[src/rtl/prog_loader.sv]
// Byte-stream program loader: deframes HEADER / N / N*3 payload bytes / CSUM,
// assembles 24-bit instruction words and writes them to program RAM from
// LOAD_BASE upward. Holds the CPU off (busy) while a frame is in flight.
module prog_loader #(
    parameter int unsigned RAM_WORD_WIDTH = 24,
    parameter int unsigned RAM_ADDR_BITS  = 8,
    parameter int unsigned LOAD_BASE      = 1,
    parameter logic [7:0]  HEADER         = 8'hA5
) (
    input  logic                      clk,
    input  logic                      rst_n,
    input  logic [7:0]                rx_data,
    input  logic                      rx_valid,
    output logic                      rx_ready,
    output logic                      wr_en,
    output logic [RAM_ADDR_BITS-1:0]  wr_addr,
    output logic [RAM_WORD_WIDTH-1:0] wr_data,
    output logic                      busy,
    output logic                      done,
    output logic                      err
);

    typedef enum logic [2:0] {
        StIdle,
        StCount,
        StB0,
        StB1,
        StB2,
        StWrite,
        StCsum
    } state_e;

    state_e                    state_q, state_d;
    logic [7:0]                cnt_q, cnt_d;
    logic [RAM_ADDR_BITS-1:0]  addr_q, addr_d;
    logic [RAM_WORD_WIDTH-1:0] word_q, word_d;
    logic [7:0]                csum_q, csum_d;
    // full: address already past the top of RAM; ovf: a word was actually dropped
    logic                      full_q, full_d;
    logic                      ovf_q, ovf_d;
    logic                      busy_q, busy_d;
    logic                      done_q, done_d;
    logic                      err_q, err_d;
    logic                      accept;

    assign rx_ready = (state_q != StWrite);
    assign accept   = rx_valid && rx_ready;
    assign wr_en    = (state_q == StWrite) && !full_q;
    assign wr_addr  = addr_q;
    assign wr_data  = word_q;
    assign busy     = busy_q;
    assign done     = done_q;
    assign err      = err_q;

    // State and datapath registers.
    always_ff @(posedge clk or negedge rst_n) begin
        if (!rst_n) begin
            state_q <= StIdle;
            cnt_q   <= '0;
            addr_q  <= '0;
            word_q  <= '0;
            csum_q  <= '0;
            full_q  <= 1'b0;
            ovf_q   <= 1'b0;
            busy_q  <= 1'b0;
            done_q  <= 1'b0;
            err_q   <= 1'b0;
        end else begin
            state_q <= state_d;
            cnt_q   <= cnt_d;
            addr_q  <= addr_d;
            word_q  <= word_d;
            csum_q  <= csum_d;
            full_q  <= full_d;
            ovf_q   <= ovf_d;
            busy_q  <= busy_d;
            done_q  <= done_d;
            err_q   <= err_d;
        end
    end

    // Frame deframing, word assembly and checksum next-state logic.
    always_comb begin
        state_d = state_q;
        cnt_d   = cnt_q;
        addr_d  = addr_q;
        word_d  = word_q;
        csum_d  = csum_q;
        full_d  = full_q;
        ovf_d   = ovf_q;
        busy_d  = busy_q;
        done_d  = 1'b0;
        err_d   = err_q;

        unique case (state_q)
            StIdle: begin
                if (accept && (rx_data == HEADER)) begin
                    state_d = StCount;
                    err_d   = 1'b0;
                    csum_d  = '0;
                    full_d  = 1'b0;
                    ovf_d   = 1'b0;
                    busy_d  = 1'b1;
                end
            end
            StCount: begin
                if (accept) begin
                    cnt_d   = rx_data;
                    csum_d  = csum_q ^ rx_data;
                    addr_d  = RAM_ADDR_BITS'(LOAD_BASE);
                    state_d = (rx_data == 8'd0) ? StCsum : StB0;
                end
            end
            StB0: begin
                if (accept) begin
                    word_d[23:16] = rx_data;
                    csum_d        = csum_q ^ rx_data;
                    state_d       = StB1;
                end
            end
            StB1: begin
                if (accept) begin
                    word_d[15:8] = rx_data;
                    csum_d       = csum_q ^ rx_data;
                    state_d      = StB2;
                end
            end
            StB2: begin
                if (accept) begin
                    word_d[7:0] = rx_data;
                    csum_d      = csum_q ^ rx_data;
                    state_d     = StWrite;
                end
            end
            StWrite: begin
                cnt_d = cnt_q - 8'd1;
                // Past the top of RAM the word is consumed but not written; no wrap.
                if (full_q) begin
                    ovf_d = 1'b1;
                end else if (addr_q == {RAM_ADDR_BITS{1'b1}}) begin
                    full_d = 1'b1;
                end else begin
                    addr_d = addr_q + 1'b1;
                end
                state_d = (cnt_q == 8'd1) ? StCsum : StB0;
            end
            StCsum: begin
                if (accept) begin
                    err_d   = (rx_data != csum_q) | ovf_q;
                    busy_d  = 1'b0;
                    done_d  = 1'b1;
                    state_d = StIdle;
                end
            end
            default: state_d = StIdle;
        endcase
    end

endmodule

[config.mk]
export PLATFORM = asap7
export DESIGN_NAME = prog_loader
export DESIGN_NICKNAME = d
export VERILOG_FILES = /design/src/rtl/prog_loader.sv
export SDC_FILE = /design/constraint.sdc
export NUM_CORES = 1
export LEC_CHECK = 0
export BUFFER_PORTS_ARGS = -buffer_cell BUFx2_ASAP7_75t_R
export CAP_MARGIN = 5
export CORE_AREA = 1 1 8.6 12.6
export CORNER = WC
export CTS_CLUSTER_DIAMETER = 8
export DETAILED_ROUTE_END_ITERATION = 6
export DIE_AREA = 0 0 9.6 13.6
export PLACE_DENSITY_LB_ADDON = 0.05
export SYNTH_ARGS = -nofsm -noshare
export SYNTH_HDL_FRONTEND = slang
export SYNTH_SLANG_ARGS = --single-unit
[constraint.sdc]
# times in ps, capacitances in fF
create_clock -name clk -period 1290 [get_ports clk]
set_input_delay 0 -clock clk [delete_from_list [all_inputs] [get_ports clk]]
set_output_delay 0 -clock clk [all_outputs]
set_load 3 [all_outputs]
==> metrics.txt, run 1 <==
Iteration-0 DRC Markers between 90 and 100; main combinational cell family by area after synthesis simple AND/OR/NAND/NOR gates; status complete, no violations; GP Congestion approximately 0.54; CTS tree done; setup TNS 0 ps; CTS max path bufs 2; vias in the first global route a little under 3000; CP arrival a little under 700 ps; nets about 450; initial cell density of the core a little over half; Seq/Total Area, Yosys ~46%; Chip Width between 9 and 10 µm; Overflow after GRT 0; Gate Count Post-Synth approximately 330; CTS root buf BUFx4; Worst Hold Depth 4; core area ~86 µm²; hpwl dp around 620 µm; final WL between 900 and 1000 µm; Pint ~0.12 mW; wire length per cell around 1.7 µm; DRC 0; compound-cell area share of the yosys netlist between 15 and 20%; switching pwr 0.0799 mW; largest area contributor in the netlist DFFASRHQNx1; Vias/cell 6.28; FFs w/ async S/R, synth 100%; Area Growth Syn to Fin 17.8%; synth cell count leaders DFFASRHQNx1, INVx1, AO21x1; clk sinks 56; # fillers about 530; Final Hold Viols 0; antenna viol nets, final 0; R2R setup slack around 660 ps; clock-pin slew on the worst setup and hold paths approximately 44 ps; Clock Latency Late Sink 86 ps; # rows 42; Combinational Power Share between 40 and 50%; worst min-delay path category in -> reg; First-pass DRT Iterations 4; CTS HTree Levels 2; synthesis-stage register bit count 56; I/O Pins 48; power density cells about 3700 mW/mm²; Hold WS around 3.1 ps; largest net degree at the start of global routing 33; Worst Tran Pin Value about 230 ps; crit start category register; CTS Buf Count 5; ranking of synthesized cells by area DFFASRHQNx1, AO21x1, NOR2x1; synth warn 1; CP Capture Type register; WS Path Type reg -> reg; die area about 130 µm²; RSZ-0062 raised after global routing false; postcts setup bufs 0; adder-cell share of the synthesized area less than 1%; ant diodes 0; area of the mapped netlist 46.1 µm²; simple-gate area share of the yosys netlist between 20% and 30%; via count 3309; Leakage ~470 nW; Syn Area/Cell 0.139 µm²; Final Skew 5.93 ps; Distinct cells, synth 38; maxcap violations 0; Max VDD drop 1.12 mV; clock power share about a tenth; Worst slew margin 27.5%; minimum clock period 628 ps; period utilisation layout 48.7%; top-area cell type share of the netlist area 46.1%; Port Buffer Count 47; crit-path max FO 18; Sw Share 39.6%; Slew Viols, Final 0; Overall Global Routing Usage a little under 9%; die height roughly 14 µm; XOR/XNOR share of the synthesized area roughly 2.4%; CP required roughly 1300 ps; proportion of layout cells with a drive suffix above 1 about 28%; first-pass GRT wire length 1440 µm; Setup violations, final 0; main flop type after synthesis DFFASRHQNx1; sequential cell fraction of total power just over 40%; Reg2Reg Depth 6; fmax about 1600 MHz
## placed cells by master (no fill, tap or decap), types with 2 or more instances in the layout
cell type	count
BUFx4	5
XNOR2x2	6
AND3x1	25
OR3x1	3
OAI21x1	4
OR5x2	2
OA211x2	7
AND5x1	2
OR5x1	6
NOR2x1	37
AO32x1	3
DFFASRHQNx1	56
AND2x2	8
TIEHIx1	56
OR4x1	4
NAND2x1	17
OA21x2	8
BUFx2	72
INVx1	56
AO221x2	7
AOI21x1	2
AND4x1	2
AO21x1	41
## power groups by stage
stage | clock (mW) | sequential (mW) | combinational [mW]
6_report | 0.0207 | 0.0822 | 0.0992
5_1_grt | 0.0222 | 0.0834 | 0.105
4_1_cts | 0.0209 | 0.0820 | 0.0995
3_5_place_dp | 0 | 0.0830 | 0.0983
3_3_place_gp | 0 | 0.0829 | 0.0974
2_1_floorplan | 0 | 0.0783 | 0.0874
## area by class of cell
type,count,area [µm²],share of cell area (%)
Timing Repair Buffer,72,5.26,9.70
Tap cell,84,2.45,4.51
Clock inverter,1,0.0875,0.161
Tie cell,56,2.45,4.51
Sequential cell,56,21.2,39.1
Multi-Input combinational cell,195,19.6,36.1
Clock buffer,7,0.758,1.40
Inverter,56,2.45,4.51
## routing by layer
layer | up-vias | share of wire, % | track usage (%) | routed length, µm
M7 | - | 0 | 0 | 0
M6 | 0 | 0 | 0 | 0
M5 | 0 | 3.1 | 2.64 | 28
M4 | 27 | 10 | 2.81 | 92
M3 | 209 | 53 | 18.9 | 479
M2 | 1808 | 34 | 18.9 | 304
M1 | 1265 | - | - | -
## critical path, cell delays in order, from the launching register on
cell and delay, ps:
DFFASRHQNx1 159, INVx1 76, AND3x1 80, INVx1 92
NAND2x1 100, OA211x2 59, OR2x2 29
## registers in the layout, summed over array words and instances, names as in the netlist
name,count
state_q,3
full_q,1
ovf_q,1
csum_q,8
busy,1
cnt_q,8
wr_data,24
done,1
wr_addr,8
err,1
## cell families (layout without fill, tap and decap cells)
family	after synthesis	count (layout)
flops	56	56
xor+xnor	7	7
buf+inv	80	136
other cells	1	56
fa+ha+maj	1	1
simple gates	109	109
compound gates	78	78
## stage by stage
step / cells / utilization [%] / setup slack (ps) / power, mW / cell area (µm²)
after floorplan: 387 / - / 832 / 0.166 / 48.5
after global placement: 495 / 60.3 / 692 / 0.180 / 51.7
after detailed placement: 495 / 60.3 / 679 / 0.181 / 51.7
after CTS: 526 / 63.2 / 667 / 0.203 / 54.2
after global routing: 527 / 63.3 / 639 / 0.210 / 54.3
final: 527 / 63.3 / 662 / 0.202 / 54.3
## what timing repair did
item,CTS,global route
endpoints found under the setup margin,0,0
hold buffers,23,1
resized for setup,0,0
hold endpoints to repair,65,1
## worst paths after layout
check	startpoint	to
setup / recovery	state_q[2]	wr_addr[1]
hold / removal	rx_data[3]	csum_q[3]
setup reg to reg	state_q[2]	wr_addr[1]
hold reg to reg	busy	busy
max in group asynchronous	rst_n	wr_addr[2]
min in group asynchronous	rst_n	csum_q[2]
Note: power is estimated with default switching activity, not from simulation.
==> run 2, diff against run 1 <==
Settings changed: ABC_AREA from default to 1, CORE_AREA 1 1 8.6 12.6 to 1 1 9.1 13.3, DIE_AREA 0 0 9.6 13.6 to 0 0 10.1 14.3.
Clock period 1290 ps to 530 ps, I/O delays scaled along.
==> run 2 against run 1 <==
Setup slack got worse by 610 ps. Clock-buffer cell count decreased by 2. Combinational power rose to 2.9 times the previous value. Sequential cell count did not move. Global-route usage shrank 0.20 points. Clock skew increased by 0.12 ps. Wire length grew 8.0%. First-iteration DRC count is 19% lower. Clock power grew 120%. Non-clock buffer count is 4 lower. Largest cell class is now multi-input gates. Design area increased by 11%. Critical endpoint is now wr_en.
==> metrics.txt, run 2 <==
Max VDD drop 2.43 mV (+120%); Worst Hold Depth 4 (unchanged); Setup violations, final 0 (unchanged); minimum clock period 478 ps; Worst Tran Pin Value 236 ps (+4.36 ps); CTS HTree Levels 2 (unchanged); CP arrival 478 ps (-209 ps); Slew Viols, Final 0 (unchanged); CTS root buf BUFx4; vias in the first global route 3383 (+14%); postcts setup bufs 0 (unchanged); Finished Layout Cells 588 (+12%); proportion of layout cells with a drive suffix above 1 26.1% (-2.3 points); hpwl dp 729 µm (+17%); Gate Count Post-Synth 381 (+15%); CTS max path bufs 2 (unchanged); Final Skew 6.06 ps (+0.122 ps); largest area contributor in the netlist DFFASRHQNx1; # fillers 600 (+14%); slowest cell on the critical path DFFASRHQNx1; worst min-delay path category in -> reg; wire length per cell 1.66 µm (-3.2%); CP Capture Type output port; period utilisation layout approximately nine tenths; Syn Area/Cell 0.133 µm² (-3.9%); I/O Pins 48 (unchanged); Endpoint, Worst Hold cnt_q[2]; Seq/Total Area, Yosys 41.8% (-4.3 points); Final Hold Viols 0 (unchanged); crit path launch state_q[0]; largest stage delay on the critical path 142 ps (-17 ps); fmax around 2100 MHz; clk sinks 56 (unchanged); commonest non-fill, non-tap cells in the layout BUFx2, INVx1, DFFASRHQNx1, TIEHIx1, NOR2x1; largest net degree at the start of global routing 34 (+3.0%); commonest non-fill, non-tap cell in the layout BUFx2; Reg2Reg Depth 6 (unchanged); HP Start rx_data[2]; crit start category register; Overflow after GRT 0 (unchanged); antenna viol nets, final 0 (unchanged); r2r endpoint cnt_q[3]; synthesis-stage register bit count 56 (unchanged); CTS tree done; register area 21.2 µm² (unchanged); CTS Buf Count 5 (unchanged); most frequent cell after synthesis INVx1; Worst slew margin 26.1% (-1.4 points); Largest register FFs 24 (unchanged); synth cell count leaders INVx1, DFFASRHQNx1, NOR2x1; top-area cell type share of the netlist area 41.8% (-4.3 points); Iteration-0 DRC Markers 79 (-19%); clock-pin slew on the worst setup and hold paths 45 ps (about the same); First-pass DRT Iterations 4 (unchanged); R2R setup slack 72 ps (-590 ps); Clock Latency Late Sink 86 ps (about the same); WS Path Type reg -> out; die height 14.3 µm (+5.1%); dpl cells 567 (+15%); area taken by multi-input logic gates 25.4 µm² (+30%); GP Congestion 0.530 (-2.1%); Area Growth Syn to Fin 18.4%; Leakage 557 nW (+19%); FFs w/ async S/R, synth 100% (unchanged); DRC 0 (unchanged); core area 97.8 µm² (+14%); setup TNS 0 ps (unchanged); area of the mapped netlist 50.8 µm² (+10%); ant diodes 0 (unchanged); RSZ-0062 raised after global routing false; via count 3466 (+4.7%); Vias/cell 5.89 (-6.1%); critical path's most frequent cell BUFx2; power density cells 8260 mW/mm² (+120%); # rows 45 (+7.1%); maxcap violations 0 (unchanged); cells along the critical path NOR2x2 -> NAND2x2 -> BUFx2 -> NOR2x1 -> BUFx2; final WL 977 µm (+8.0%); status complete, no violations; Chip Width 10.1 µm (+5.2%); Worst R2R Start state_q[0]; synth warn 1 (unchanged); nets 509 (+12%); crit-path max FO 17 (-1); Distinct cells, synth 35 (-7.9%); Port Buffer Count 47 (unchanged); initial cell density of the core 52.0% (-1.7 points); CP required 530 ps (-820 ps); first-pass GRT wire length 1620 µm (+13%); main flop type after synthesis DFFASRHQNx1; Overall Global Routing Usage 8.67% (-0.20 points); ranking of synthesized cells by area DFFASRHQNx1, NOR2x1, AO21x1; die area 144 µm² (+11%)
run 2: cell types whose count changed in the layout (fill, tap and decap cells not counted), sizes merged, moves of 6 or more:
cell	previous run	this run
NAND2	18	49
AND3	25	5
NOR2	37	57
OAI21	4	20
AND2	8	20
NAND3	1	12
AO221	8	0
OR3	3	11
OR5	8	0
INV	57	64
BUF	79	73
OA211	7	1
run 2: critical path: cells and delay by family, from the launching register on:
| kind | cells | cell delay, ps |
|---|---|---|
| flops | 1 | 142 |
| buf+inv | 2 | 131 |
| simple gates | 3 | 116 |
run 2: how the worst max path moves through the flow:
| stage | end | slack [ps] | cells after the start |
|---|---|---|---|
| CTS | wr_en | 49 | 5 |
| global route | wr_en | 34 | 5 |
| detailed placement | cnt_q[3] | 80 | 6 |
| floorplan | csum_q[0] | 103 | 8 |
| global placement | cnt_q[3] | 88 | 6 |
| finish | wr_en | 52 | 5 |
run 2: logic make-up (layout without fill, tap and decap cells):
logic type	Yosys count	in the layout	share of synthesized area [%]
XOR/XNOR	8	8	2.53
other	1	56	0.0861
adder cells (fa/ha/maj)	1	1	0.258
AO/OA/AOI/OAI	80	80	15.9
buffers and inverters	75	137	8.21
flip-flops	56	56	41.8
AND/OR/NAND/NOR	160	160	31.3
run 2: per-stage QoR:
step	util [%]	hold slack [ps]	instance area [µm²]	setup slack, ps	total power, mW
floorplan	-	-28.2	53.2	103	0.408
global placement	59.8	53.8	58.5	87.6	0.449
detailed placement	59.8	53.9	58.5	79.7	0.452
CTS	61.6	2.67	60.2	48.5	0.499
global route	61.6	4.48	60.2	33.8	0.517
finish	61.6	3.52	60.2	51.9	0.497
run 2: where the power goes:
group | switching, mW | total (mW) | internal [mW]
Sequential | 0.0260 | 0.169 | 0.143
Combinational | 0.166 | 0.283 | 0.117
Clock | 0.0304 | 0.0452 | 0.0148
Total | 0.222 | 0.497 | 0.274
run 2: what timing repair did:
action	in CTS	in global routing
hold buffers	14	0
resized for setup	0	0
hold endpoints to repair	44	0
setup endpoints to repair	0	0
run 2: metal layers:
metal / wire length [µm] / GRT usage (%) / up-vias
M2: 332 / 17.8 / 1909
M1: - / - / 1366
M3: 560 / 19.6 / 157
M4: 59 / 1.98 / 34
M5: 24 / 2.26 / 0
M7: 0 / 0 / -
M6: 0 / 0 / 0
run 2: cell type report:
type,instances,share of cell area [%]
clock buffer,5,0.848
tie,56,4.07
clock inverter,2,0.242
sequential,56,35.3
timing repair buffer,68,8.29
multi-input combinational,249,42.2
inverter,62,4.75
tap,90,4.36
